**src/rtl/ysyx_23060184_hazard_scoreboard_pkg.sv**
```systemverilog
// ysyx_23060184_hazard_scoreboard_pkg: shared forwarding encodings and redirect FSM states
package ysyx_23060184_hazard_scoreboard_pkg;
  localparam int FWD_WIDTH = 2;
  localparam logic [FWD_WIDTH-1:0] FWD_RF = 2'd0;
  localparam logic [FWD_WIDTH-1:0] FWD_M = 2'd1;
  localparam logic [FWD_WIDTH-1:0] FWD_W = 2'd2;
  typedef enum logic {RDR_IDLE = 1'b0, RDR_WAIT = 1'b1} rdr_state_t;
endpackage

```
**src/rtl/ysyx_23060184_reg_scoreboard.sv**
```systemverilog
// ysyx_23060184_reg_scoreboard: per-register pending-load bits with an inflight counter
module ysyx_23060184_reg_scoreboard
  import ysyx_23060184_hazard_scoreboard_pkg::*;
#(
  parameter int NR_REGS = 32,
  parameter int REG_W = 5,
  parameter int MAX_INFLIGHT = 2,
  localparam int IF_W = $clog2(MAX_INFLIGHT + 1)
) (
  input  logic             clock,
  input  logic             reset,
  input  logic             set_valid,
  input  logic [REG_W-1:0] set_rd,
  input  logic             clr_valid,
  input  logic [REG_W-1:0] clr_rd,
  input  logic [REG_W-1:0] look_a,
  input  logic [REG_W-1:0] look_b,
  output logic             pend_a,
  output logic             pend_b,
  output logic             full
);
  logic [NR_REGS-1:0] pend;
  logic [IF_W-1:0] inflight;
  logic set, clr;
  assign set = set_valid & (set_rd != '0);
  assign clr = clr_valid & pend[clr_rd];
  assign pend_a = pend[look_a];
  assign pend_b = pend[look_b];
  assign full = inflight == IF_W'(MAX_INFLIGHT);
  // clear first so a same-register set in the same cycle wins; the +1/-1 then cancel
  always_ff @(posedge clock) begin
    if (reset) begin
      pend <= '0;
      inflight <= '0;
    end else begin
      if (clr) pend[clr_rd] <= 1'b0;
      if (set) pend[set_rd] <= 1'b1;
      inflight <= inflight + IF_W'(set) - IF_W'(clr);
    end
  end
endmodule

```
**src/rtl/ysyx_23060184_hazard_scoreboard.sv**
```systemverilog
// ysyx_23060184_hazard_scoreboard: load-use/capacity stalls, forwarding and redirect flush control
module ysyx_23060184_hazard_scoreboard
  import ysyx_23060184_hazard_scoreboard_pkg::*;
#(
  parameter int NR_REGS = 32,
  parameter int REG_W = 5,
  parameter int MAX_INFLIGHT = 2,
  parameter int CNT_W = 32
) (
  input  logic                 clock,
  input  logic                 reset,
  input  logic [REG_W-1:0]     rs1_d,
  input  logic [REG_W-1:0]     rs2_d,
  input  logic                 rs2_d_valid,
  input  logic [REG_W-1:0]     rs1_e,
  input  logic [REG_W-1:0]     rs2_e,
  input  logic [REG_W-1:0]     rd_e,
  input  logic                 load_e,
  input  logic                 issue_e,
  input  logic [REG_W-1:0]     rd_m,
  input  logic                 reg_write_m,
  input  logic [REG_W-1:0]     rd_w,
  input  logic                 reg_write_w,
  input  logic                 lsu_resp_valid,
  input  logic [REG_W-1:0]     lsu_resp_rd,
  input  logic                 redirect_e,
  input  logic                 ifu_redirect_ready,
  output logic                 stall_f,
  output logic                 stall_d,
  output logic                 stall_e,
  output logic                 flush_d,
  output logic                 flush_e,
  output logic [FWD_WIDTH-1:0] fwd_a_e,
  output logic [FWD_WIDTH-1:0] fwd_b_e,
  output logic                 sb_full,
  output logic [CNT_W-1:0]     load_stall_cnt
);
  rdr_state_t state;
  logic pend_a, pend_b, hit_a, hit_b, luse, cap, active;
  ysyx_23060184_reg_scoreboard #(
    .NR_REGS(NR_REGS), .REG_W(REG_W), .MAX_INFLIGHT(MAX_INFLIGHT)
  ) u_sb (
    .clock(clock), .reset(reset),
    .set_valid(load_e & issue_e), .set_rd(rd_e),
    .clr_valid(lsu_resp_valid), .clr_rd(lsu_resp_rd),
    .look_a(rs1_d), .look_b(rs2_d),
    .pend_a(pend_a), .pend_b(pend_b), .full(sb_full)
  );
  function automatic logic [FWD_WIDTH-1:0] fwd_sel(input logic [REG_W-1:0] rs);
    return (reg_write_m & rs != '0 & rs == rd_m) ? FWD_M :
           (reg_write_w & rs != '0 & rs == rd_w) ? FWD_W : FWD_RF;
  endfunction
  // the load_e term covers the issue cycle, before the pending bit is registered
  always_comb begin
    active = redirect_e | (state == RDR_WAIT);
    hit_a = (rs1_d != '0) & (pend_a | (load_e & rd_e == rs1_d));
    hit_b = (rs2_d != '0) & (pend_b | (load_e & rd_e == rs2_d));
    luse = ~active & (hit_a | (rs2_d_valid & hit_b));
    cap = load_e & sb_full & ~lsu_resp_valid;
    stall_f = active ? ~ifu_redirect_ready : (luse | cap);
    stall_d = ~active & (luse | cap);
    stall_e = cap;
    flush_d = active;
    flush_e = active | (luse & ~cap);
    fwd_a_e = fwd_sel(rs1_e);
    fwd_b_e = fwd_sel(rs2_e);
  end
  always_ff @(posedge clock) begin
    if (reset) begin
      state <= RDR_IDLE;
      load_stall_cnt <= '0;
    end else begin
      state <= (state == RDR_IDLE) ? ((redirect_e & ~ifu_redirect_ready) ? RDR_WAIT : RDR_IDLE)
                                   : (ifu_redirect_ready ? RDR_IDLE : RDR_WAIT);
      if (luse & ~&load_stall_cnt) load_stall_cnt <= load_stall_cnt + 1'b1;
    end
  end
endmodule

```
**config.mk**
```make
export PLATFORM = ihp-sg13g2
export DESIGN_NAME = ysyx_23060184_hazard_scoreboard
export DESIGN_NICKNAME = d
export VERILOG_FILES = /design/src/rtl/ysyx_23060184_hazard_scoreboard_pkg.sv /design/src/rtl/ysyx_23060184_reg_scoreboard.sv /design/src/rtl/ysyx_23060184_hazard_scoreboard.sv
export SDC_FILE = /design/constraint.sdc
export NUM_CORES = 1
export LEC_CHECK = 0
export BUFFER_PORTS_ARGS = -buffer_cell sg13g2_buf_4
export CAP_MARGIN = 20
export CORE_ASPECT_RATIO = 1.1
export CORE_UTILIZATION = 40
export CTS_CLUSTER_DIAMETER = 60
export DETAILED_ROUTE_END_ITERATION = 16
export PLACE_DENSITY = 0.61
export SYNTH_ARGS = -nofsm -noshare
export SYNTH_HDL_FRONTEND = slang
export SYNTH_HIERARCHICAL = 1
export SYNTH_SLANG_ARGS = --single-unit
```
**constraint.sdc**
```tcl
create_clock -name clock -period 6.42 [get_ports clock]
set_clock_uncertainty 0.15 [all_clocks]
set_input_delay 1.926 -clock clock [delete_from_list [all_inputs] [get_ports clock]]
set_output_delay 1.926 -clock clock [all_outputs]
set_load 0.02 [all_outputs]
```
### Word-level counts from Yosys, hierarchy flattened

Index checks and enable logic that the tools add are counted.

| word-level totals | value |
|---|---|
| register bits after elaboration | 67 |
| word-level logic and storage cells | 86 |

| cells by class | value |
|---|---|
| add/subtract/negate cells | 3 |
| order comparisons | 6 |
| equal/unequal tests | 7 |
| muxes and demuxes | 21 |
| bitwise operators | 36 |
| reduce and logical (&&, ||, !) cells | 9 |

Operators with widths:

| kind | count |
|---|---|
| $mux W32 | 3 |
| $add A32 B1 Y32 const B | 1 |
| $and A32 B32 Y32 | 1 |
| $not A32 Y32 | 1 |
| $or A32 B32 Y32 | 1 |
| $reduce_and A32 Y1 | 1 |
| $eq A5 B5 Y1 | 6 |
| $reduce_bool A5 Y1 | 5 |
| $lt A5 B6 Y1 const B | 4 |
| $and A1 B1 Y1 | 23 |
| $bmux W1 S5 | 3 |
| $demux W1 S5 | 2 |
| $ge A5 B1 Y1 const B | 2 |
| $mux W1 | 9 |
| $mux W2 | 4 |
| $or A1 B1 Y1 | 6 |
| $not A1 Y1 | 4 |
| $add A2 B1 Y2 | 1 |
| $eq A2 B2 Y1 const B | 1 |
| $logic_and A1 B1 Y1 | 2 |
| $sub A2 B1 Y2 | 1 |
| $logic_not A1 Y1 | 1 |

### Logic depth before layout (Yosys ltp)

Gate-level depths: netlist of the first run.

| logic depth | value |
|---|---|
| word-level depth | 10 |
| depth in mapped cells | 11 |
| depth with buffers taken out | 8 |

### Modules after synthesis

The synthesis of the first run kept the hierarchy.

Modules (own cells, without submodules):

| module | times used | cells each | area an instance (um^2) |
|---|---|---|---|
| ysyx_23060184_reg_scoreboard | 1 | 278 | 4617.6 |
| ysyx_23060184_hazard_scoreboard | 1 | 295 | 4448.9 |

### Worst setup path after synthesis of the first run

Ideal clock, no wire load.

| path | value |
|---|---|
| path type | input to output |
| start | input port rs2_d[0] |
| end | output port stall_f |
| arrival time | 3422 ps |
| data required time | 4344 ps |
| path slack | 922 ps |
| cell stages on the path | 11 |
| path buffers | 3 |
| path through | buf_1 -> mux4_1 -> mux4_1 -> mux2_1 -> inv_1 -> o21ai_1 -> a22oi_1 -> buf_4 -> buf_1 -> nand3_1 -> and2_1 |

| between the ends | value |
|---|---|
| cells in the longest elaborated chain, start to end | 9 |
| elaborated cells between the ends (all ways) | 12 |
| those cells by class | eq/ne: 1; mux: 3; bitwise: 7; reduce/logical: 1 |

RTL lines:

| element | RTL line | RTL |
|---|---|---|
| from (decl) | ysyx_23060184_hazard_scoreboard.sv:13 | `input logic [REG_W-1:0] rs2_d,` |
| $bmux W1 S5 | ysyx_23060184_reg_scoreboard.sv:28 | `assign pend_b = pend[look_b];` |
| $mux W1 (implied by the code) | ysyx_23060184_reg_scoreboard.sv:28 |  |
| named net pend_b | ysyx_23060184_hazard_scoreboard.sv:39 | `logic pend_a, pend_b, hit_a, hit_b, luse, cap, active;` |
| $or A1 B1 Y1 | ysyx_23060184_hazard_scoreboard.sv:57 | `hit_b = (rs2_d != '0) & (pend_b \| (load_e & rd_e == rs2_d));` |
| $and A1 B1 Y1 | ysyx_23060184_hazard_scoreboard.sv:57 |  |
| $and A1 B1 Y1 | ysyx_23060184_hazard_scoreboard.sv:58 | `luse = ~active & (hit_a \| (rs2_d_valid & hit_b));` |
| $or A1 B1 Y1 | ysyx_23060184_hazard_scoreboard.sv:58 |  |
| $and A1 B1 Y1 | ysyx_23060184_hazard_scoreboard.sv:58 |  |
| $or A1 B1 Y1 | ysyx_23060184_hazard_scoreboard.sv:60 | `stall_f = active ? ~ifu_redirect_ready : (luse \| cap);` |
| $mux W1 | ysyx_23060184_hazard_scoreboard.sv:60 |  |
| to (decl) | ysyx_23060184_hazard_scoreboard.sv:28 | `output logic stall_f,` |

The timed path passes the listed nets, and every way through them passes these cells. The select of a mux whose other input is x is not followed.

### Final worst setup path of the first run

| path | value |
|---|---|
| start | input port rs1_d[0] |
| end | output port stall_f |

| between the ends | value |
|---|---|
| cells in the longest elaborated chain, start to end | 8 |
| elaborated cells between the ends (all ways) | 11 |
| those cells by class | eq/ne: 1; mux: 3; bitwise: 6; reduce/logical: 1 |

RTL lines:

| element | RTL line | RTL |
|---|---|---|
| from (decl) | ysyx_23060184_hazard_scoreboard.sv:12 | `input logic [REG_W-1:0] rs1_d,` |
| $bmux W1 S5 | ysyx_23060184_reg_scoreboard.sv:27 | `assign pend_a = pend[look_a];` |
| $mux W1 (implied by the code) | ysyx_23060184_reg_scoreboard.sv:27 |  |
| named net pend_a | ysyx_23060184_hazard_scoreboard.sv:39 |  |
| $or A1 B1 Y1 | ysyx_23060184_hazard_scoreboard.sv:56 | `hit_a = (rs1_d != '0) & (pend_a \| (load_e & rd_e == rs1_d));` |
| $and A1 B1 Y1 | ysyx_23060184_hazard_scoreboard.sv:56 |  |
| $or A1 B1 Y1 | ysyx_23060184_hazard_scoreboard.sv:58 |  |
| $and A1 B1 Y1 | ysyx_23060184_hazard_scoreboard.sv:58 |  |
| $or A1 B1 Y1 | ysyx_23060184_hazard_scoreboard.sv:60 |  |
| $mux W1 | ysyx_23060184_hazard_scoreboard.sv:60 |  |

The timed path passes the listed nets, and every way through them passes these cells. The select of a mux whose other input is x is not followed.

==> results by group, run 1 <==
Global route
  • First-pass GRT wire length: 33,300 um
  • Largest net degree at the start of global routing: 17
  • Initial antenna violation count: 0
  • Congestion Overflow GR: 0
  • GRT Overall Usage: 8.63%
  • Number of global-route vias before repair: 4,772

Detailed routing
  • Pre-Repair DR Iteration Count: 5
  • Via density: roughly 6.3
  • Final ANT Viol Nets: 0
  • Drt drc: 0
  • Starting DRC count in detailed routing: 345
  • DR vias: 4,822
  • Post-Route WL: 21,600 um
  • WL/cell: roughly 28 um

Synth
  • Post-Synthesis Cells: 573
  • Seq cells post-synth: 67
  • Top-area cell type share of the netlist area: 36.2%
  • Cell taking the most area after synthesis: dfrbpq_1
  • Primary FF master, synth: dfrbpq_1
  • Synth unique cells: 36
  • Top cells by area, synth: dfrbpq_1 36%, mux4_1 8.8%, o21ai_1 8.4%
  • Synth warnings: 4
  • Avg Cell Area, Syn: approximately 16 um^2
  • Mapped Area: 0.00907 mm^2
  • Seq/Total Area, Yosys: 36.2%

Min path
  • HP Class: flop to flop
  • Worst hold stages: 2

STA
  • RSZ-0062 raised after global routing: no
  • Max-fanout violation count: 1
  • Setup ws final: 0.857 ns
  • Achievable frequency: 180 MHz
  • Final setup TNS: 0 ns
  • Max_slew headroom: between 70% and 80%
  • Min Tclk post-route: about 5.6 ns
  • Max-slew violations: 0
  • Fin. Hold Viols: 0
  • Worst Max-Slew Pin Slew: 0.625 ns
  • Final Setup Violations: 0
  • Part of the cycle the worst path needs: 86.7%

Run status
  • Status: complete, but fails checks
  • Failing checks: max-fanout violations

Worst setup path
  • Critical Setup Path Class: input pin to output pin
  • Crit path arrival time: approximately 3.5 ns
  • Setup crit end kind: output pin
  • Crit path depth: 11
  • Worst Path Required: 4.34 ns
  • Buf/Inv on CP: 4
  • Crit-path cells: buf_4, buf_1, mux4_1, mux4_1, mux2_1, inv_1, o21ai_1, a22oi_1, nand3_1, and2_1, buf_4
  • Slowest stage delay, CP: 0.31 ns
  • CP Max Fanout: 7
  • Delay-heaviest family, CP: multiplexers
  • FF-to-FF path depth: 12
  • Crit path max-delay cell type: mux4_1
  • Startpoint Class: input pin
  • Worst R2R Setup Slack: 4.19 ns

Die
  • Width of the chip: about 180 um
  • DIE AREA: 0.0344 mm^2
  • Well Taps: 0
  • I/O pins: 92
  • Initial core utilization: 40.9%
  • DIE HEIGHT: 193 um
  • Placement row count: 41
  • Core area: 0.0222 mm^2

Layout
  • Share of post-route cells with drive strength above 1: 15.4%
  • Nets: 800
  • Synth-to-layout area growth: 27.3%
  • ANT cells: 0
  • Most frequent cells in the layout: 91 x buf_4, 84 x o21ai_1, 67 x dfrbpq_1, 67 x tiehi, 50 x nor2b_1
  • Commonest non-fill, non-tap cell in the layout: buf_4

CTS
  • Post-cts resize count: 0
  • CTS Buf Count: 17
  • Clk root buf: buf_8
  • Worst-Skew Late Latency: 0.30 ns
  • Hold-fix buffers, CTS: 0
  • Clk buf depth: 2
  • H-tree depth: 4
  • Post-CTS setup repair buffer count: 0
  • Clk sink count: 67
  • Clk slew on worst S/H paths: approximately 0.030 ns
  • CTS tree: done

Flow run
  • Max-cap violations: 0

Power
  • Overall power: 1.21 mW
  • Worst IR drop on VDD: roughly 3000 uV
  • Pwr/cell area: 105 mW/mm^2
  • Leak: 735 nW

Placed design
  • Dpl ws: 0.835 ns
  • Gpl congestion: about 0.50
  • Buffers on Ports: 91
  • DP HPWL: 17,200 um
-- per-layer routing --
metal | track usage (%) | vias up | wire length (um)
Metal3 | 12.0 | 176 | 8460
Metal1 | - | 2451 | -
Metal2 | 23.2 | 2191 | 11800
Metal5 | 0 | - | 26
Metal4 | 0.497 | 4 | 1280
-- cell usage after synthesis, types with 4 or more instances --
library cell  count
xnor2_1          27
dfrbpq_1         67
nor4_1           16
and4_1            4
nor2b_1          50
or2_1             5
nand3_1          19
mux2_1           25
buf_8             7
nand2b_1         20
nand4_1          27
nor3_1           16
nor2_1           30
or3_1            15
o21ai_1          84
or4_1             4
buf_1            18
buf_4             5
mux4_1           21
and2_1            8
nand3b_1          4
xor2_1            4
a21oi_1          23
and3_1            5
inv_1            18
nand2_1          34
-- layout make-up --
type | count | area, um^2
Clock buffer | 17 | 749
Clock inverter | 13 | 70.8
Fill cell | 1257 | 10600
Inverter | 18 | 98.0
Multi-Input combinational cell | 454 | 5290
Sequential cell | 67 | 3280
Tie cell | 67 | 486
Timing Repair Buffer | 125 | 1570
-- cell families after synthesis --
family | after synthesis | share of synthesized area [%]
buf+inv | 50 | 5.34
compound gates | 111 | 11.2
simple gates | 266 | 28.3
other cells | 2 | 0.160
flops | 67 | 36.2
mux | 46 | 13.8
xor+xnor | 31 | 4.96
-- per-stage QoR --
step	hold slack (ns)	instances	cell area, um^2	utilization [%]
floorplan	0.123	638	9540	-
global placement	0.170	731	10700	48.4
detailed placement	0.174	731	10700	48.4
CTS	0.182	761	11500	52.1
global route	0.207	761	11500	52.1
finish	0.187	761	11500	52.1
-- worst register-to-register path: stages (launching register included) --
cell	delay (ns)
dfrbpq_1	0.22
mux4_1	0.22
mux4_1	0.20
mux2_1	0.12
inv_1	0.04
o21ai_1	0.05
a22oi_1	0.22
buf_1	0.22
buf_1	0.19
buf_1	0.19
buf_1	0.15
or3_1	0.11
a21oi_1	0.06
-- path summary, 6_finish.rpt --
kind,startpoint,to
max reg2reg,u_sb/pend[11],load_stall_cnt[9]
min,u_sb/pend[0],u_sb/pend[0]
max,rs1_d[0],stall_f
min reg2reg,u_sb/pend[0],u_sb/pend[0]
-- power by group --
part	switching [mW]	internal, mW
Clock	0.161	0.379
Combinational	0.0503	0.0503
Sequential	0.00183	0.569
-- flip-flops by register name (all words and copies together), names as in the netlist --
| register | cells |
|---|---|
| u_sb/pend | 32 |
| load_stall_cnt | 32 |
| state | 1 |
| u_sb/inflight | 2 |
(Power assumes the default switching activity.)
==> run 2: changes to the inputs <==
Settings changed: CORE_MARGIN from default to 35.
==> run 2 against run 1 <==
  * Maximum frequency decreased by 1.8%
  * Non-clock buffer count increased by 1
  * Sequential power about the same
  * The flow still finishes with violations (max-fanout violations)
  * Final cell count increased by 0.13%
  * Clock power about the same
  * Largest cell class unchanged
  * Critical path type unchanged
  * Sequential cell count unchanged
  * First-iteration DRC count decreased by 15%
==> results by group, run 2 (synthesis gave the netlist of run 1 again) <==
CTS
  • Worst-Skew Late Latency: 0.30 ns
  • Clk sink count: 67
  • Clk root buf: buf_8
  • Hold-fix buffers, CTS: 0
  • Post-cts resize count: 0
  • Clk slew on worst S/H paths: 0.03 ns
  • CTS tree: done
  • CTS Buf Count: 17
  • H-tree depth: 4
  • Clk buf depth: 2
  • Post-CTS setup repair buffer count: 0

Die
  • DIE HEIGHT: 228 um
  • I/O pins: slightly above 90
  • Placement row count: 41
  • Well Taps: 0
  • Initial core utilization: 40.9%
  • DIE AREA: 0.0487 mm^2
  • Width of the chip: 214 um
  • Core area: 0.0222 mm^2

Min path
  • HP Class: flop to flop

Detailed routing
  • DR vias: 4,879
  • WL/cell: 30.0 um
  • Via density: 6.40
  • Routed length on Metal4: 1130 um
  • Starting DRC count in detailed routing: 293
  • Post-Route WL: roughly 23,000 um
  • Drt drc: 0
  • Final ANT Viol Nets: 0
  • Pre-Repair DR Iteration Count: 4
  • DRT Metal2 WL: 12,800 um
  • Metal3 wire len: 8900 um

STA
  • Part of the cycle the worst path needs: 88.2%
  • Fin. Hold Viols: 0
  • Min Tclk post-route: 5.66 ns
  • RSZ-0062 raised after global routing: no
  • Final setup TNS: 0 ns
  • Achievable frequency: 177 MHz
  • Max-slew violations: 0
  • Hold_ws: 0.195 ns
  • Worst Max-Slew Pin Slew: a little under 0.6 ns
  • Final Setup Violations: 0
  • Max_slew headroom: 76.5%
  • Max-fanout violation count: 1

Global route
  • Initial antenna violation count: 0
  • Number of global-route vias before repair: 4,793
  • Congestion Overflow GR: 0
  • First-pass GRT wire length: approximately 35,000 um
  • GRT Overall Usage: around 6.3%
  • Largest net degree at the start of global routing: 17

Power
  • Pwr/cell area: 105 mW/mm^2
  • Overall power: 1.21 mW
  • Worst IR drop on VDD: 2430 uV
  • Switching Share: 17.5%
  • Share of power burned in registers: 47.2%
  • Leak: 736 nW
  • Combinational share of power: 8.3%
  • Clock group share of total power: 44.5%
  • Pint: 998 uW
  • P_sw: 212 uW

Layout
  • Share of post-route cells with drive strength above 1: between 10% and 20%
  • Synth-to-layout area growth: 27.4%
  • Multi-input logic area: 0.00529 mm^2
  • ANT cells: 0
  • Nets: 801
  • FF+latch area: ~0.0033 mm^2
  • Largest regs: load_stall_cnt x32, u_sb/pend x32, u_sb/inflight x2
  • Final Cell Area: roughly 0.012 mm^2
  • Most frequent cells in the layout: 91 x buf_4, 84 x o21ai_1, 67 x dfrbpq_1, 67 x tiehi, 50 x nor2b_1
  • Fillers: 1,264
  • Finished Layout Cells: between 700 and 800
  • Commonest non-fill, non-tap cell in the layout: buf_4

Worst setup path
  • Setup crit end kind: output pin
  • Startpoint Class: input pin
  • Critical Setup Path Class: input pin to output pin
  • CP Max Fanout: 8
  • Crit path arrival time: 3.59 ns
  • Worst Path Required: 4.34 ns

Flow run
  • Max-cap violations: 0

Placed design
  • Gpl congestion: around 0.53
  • DP HPWL: around 18,000 um
  • Placed Area: 0.0107 mm^2
  • Placed cells: between 700 and 800
  • Buffers on Ports: 91

Run status
  • Failing checks: max-fanout violations
  • Status: complete, but fails checks
## run 2: power groups by stage
stage | registers, mW | clock network (mW) | logic, mW
floorplan | 0.575 | 0 | 0.0644
global placement | 0.576 | 0 | 0.0974
detailed placement | 0.576 | 0 | 0.0996
CTS | 0.571 | 0.549 | 0.0999
global route | 0.571 | 0.567 | 0.109
finish | 0.571 | 0.539 | 0.101
## run 2: metrics by stage
stage / util, % / setup WS [ns]
floorplan: - / 0.922
global placement: 48.4 / 0.815
detailed placement: 48.4 / 0.747
CTS: 52.1 / 0.738
global route: 52.1 / 0.639
finish: 52.1 / 0.755
## run 2: worst paths after layout
path                            slack, ns          startpoint                  to  depth (start not counted)
worst max-delay path                 0.76            rs2_d[0]             stall_f                         11
worst min-delay path                 0.19  load_stall_cnt[30]  load_stall_cnt[30]                          2
worst max register to register       3.93       u_sb/pend[14]  load_stall_cnt[11]                         13
worst min register to register       0.19  load_stall_cnt[30]  load_stall_cnt[30]                          2
## run 2: area by class of cell
class                   instances  share of cell area, %
flip-flops and latches         67                   28.4
inverters                      18                  0.849
clock inverters                13                  0.613
clock buffers                  17                   6.49
multi-input cells             454                   45.8
repair buffers                126                   13.6
tie cells                      67                   4.21
## run 2: layer usage
layer / part of all wire, % / up-vias / global-route usage, %
Metal3: 39 / 177 / 8.84
Metal1: - / 2445 / -
Metal5: 0 / - / 0
Metal4: 5.0 / 0 / 0.385
Metal2: 56 / 2257 / 17.1
## run 2: critical path, stage by stage
cell	delay (ns)
buf_4	0.07
buf_1	0.30
mux4_1	0.32
mux4_1	0.20
mux2_1	0.12
inv_1	0.04
o21ai_1	0.05
a22oi_1	0.25
nand3_1	0.13
and2_1	0.09
buf_4	0.08
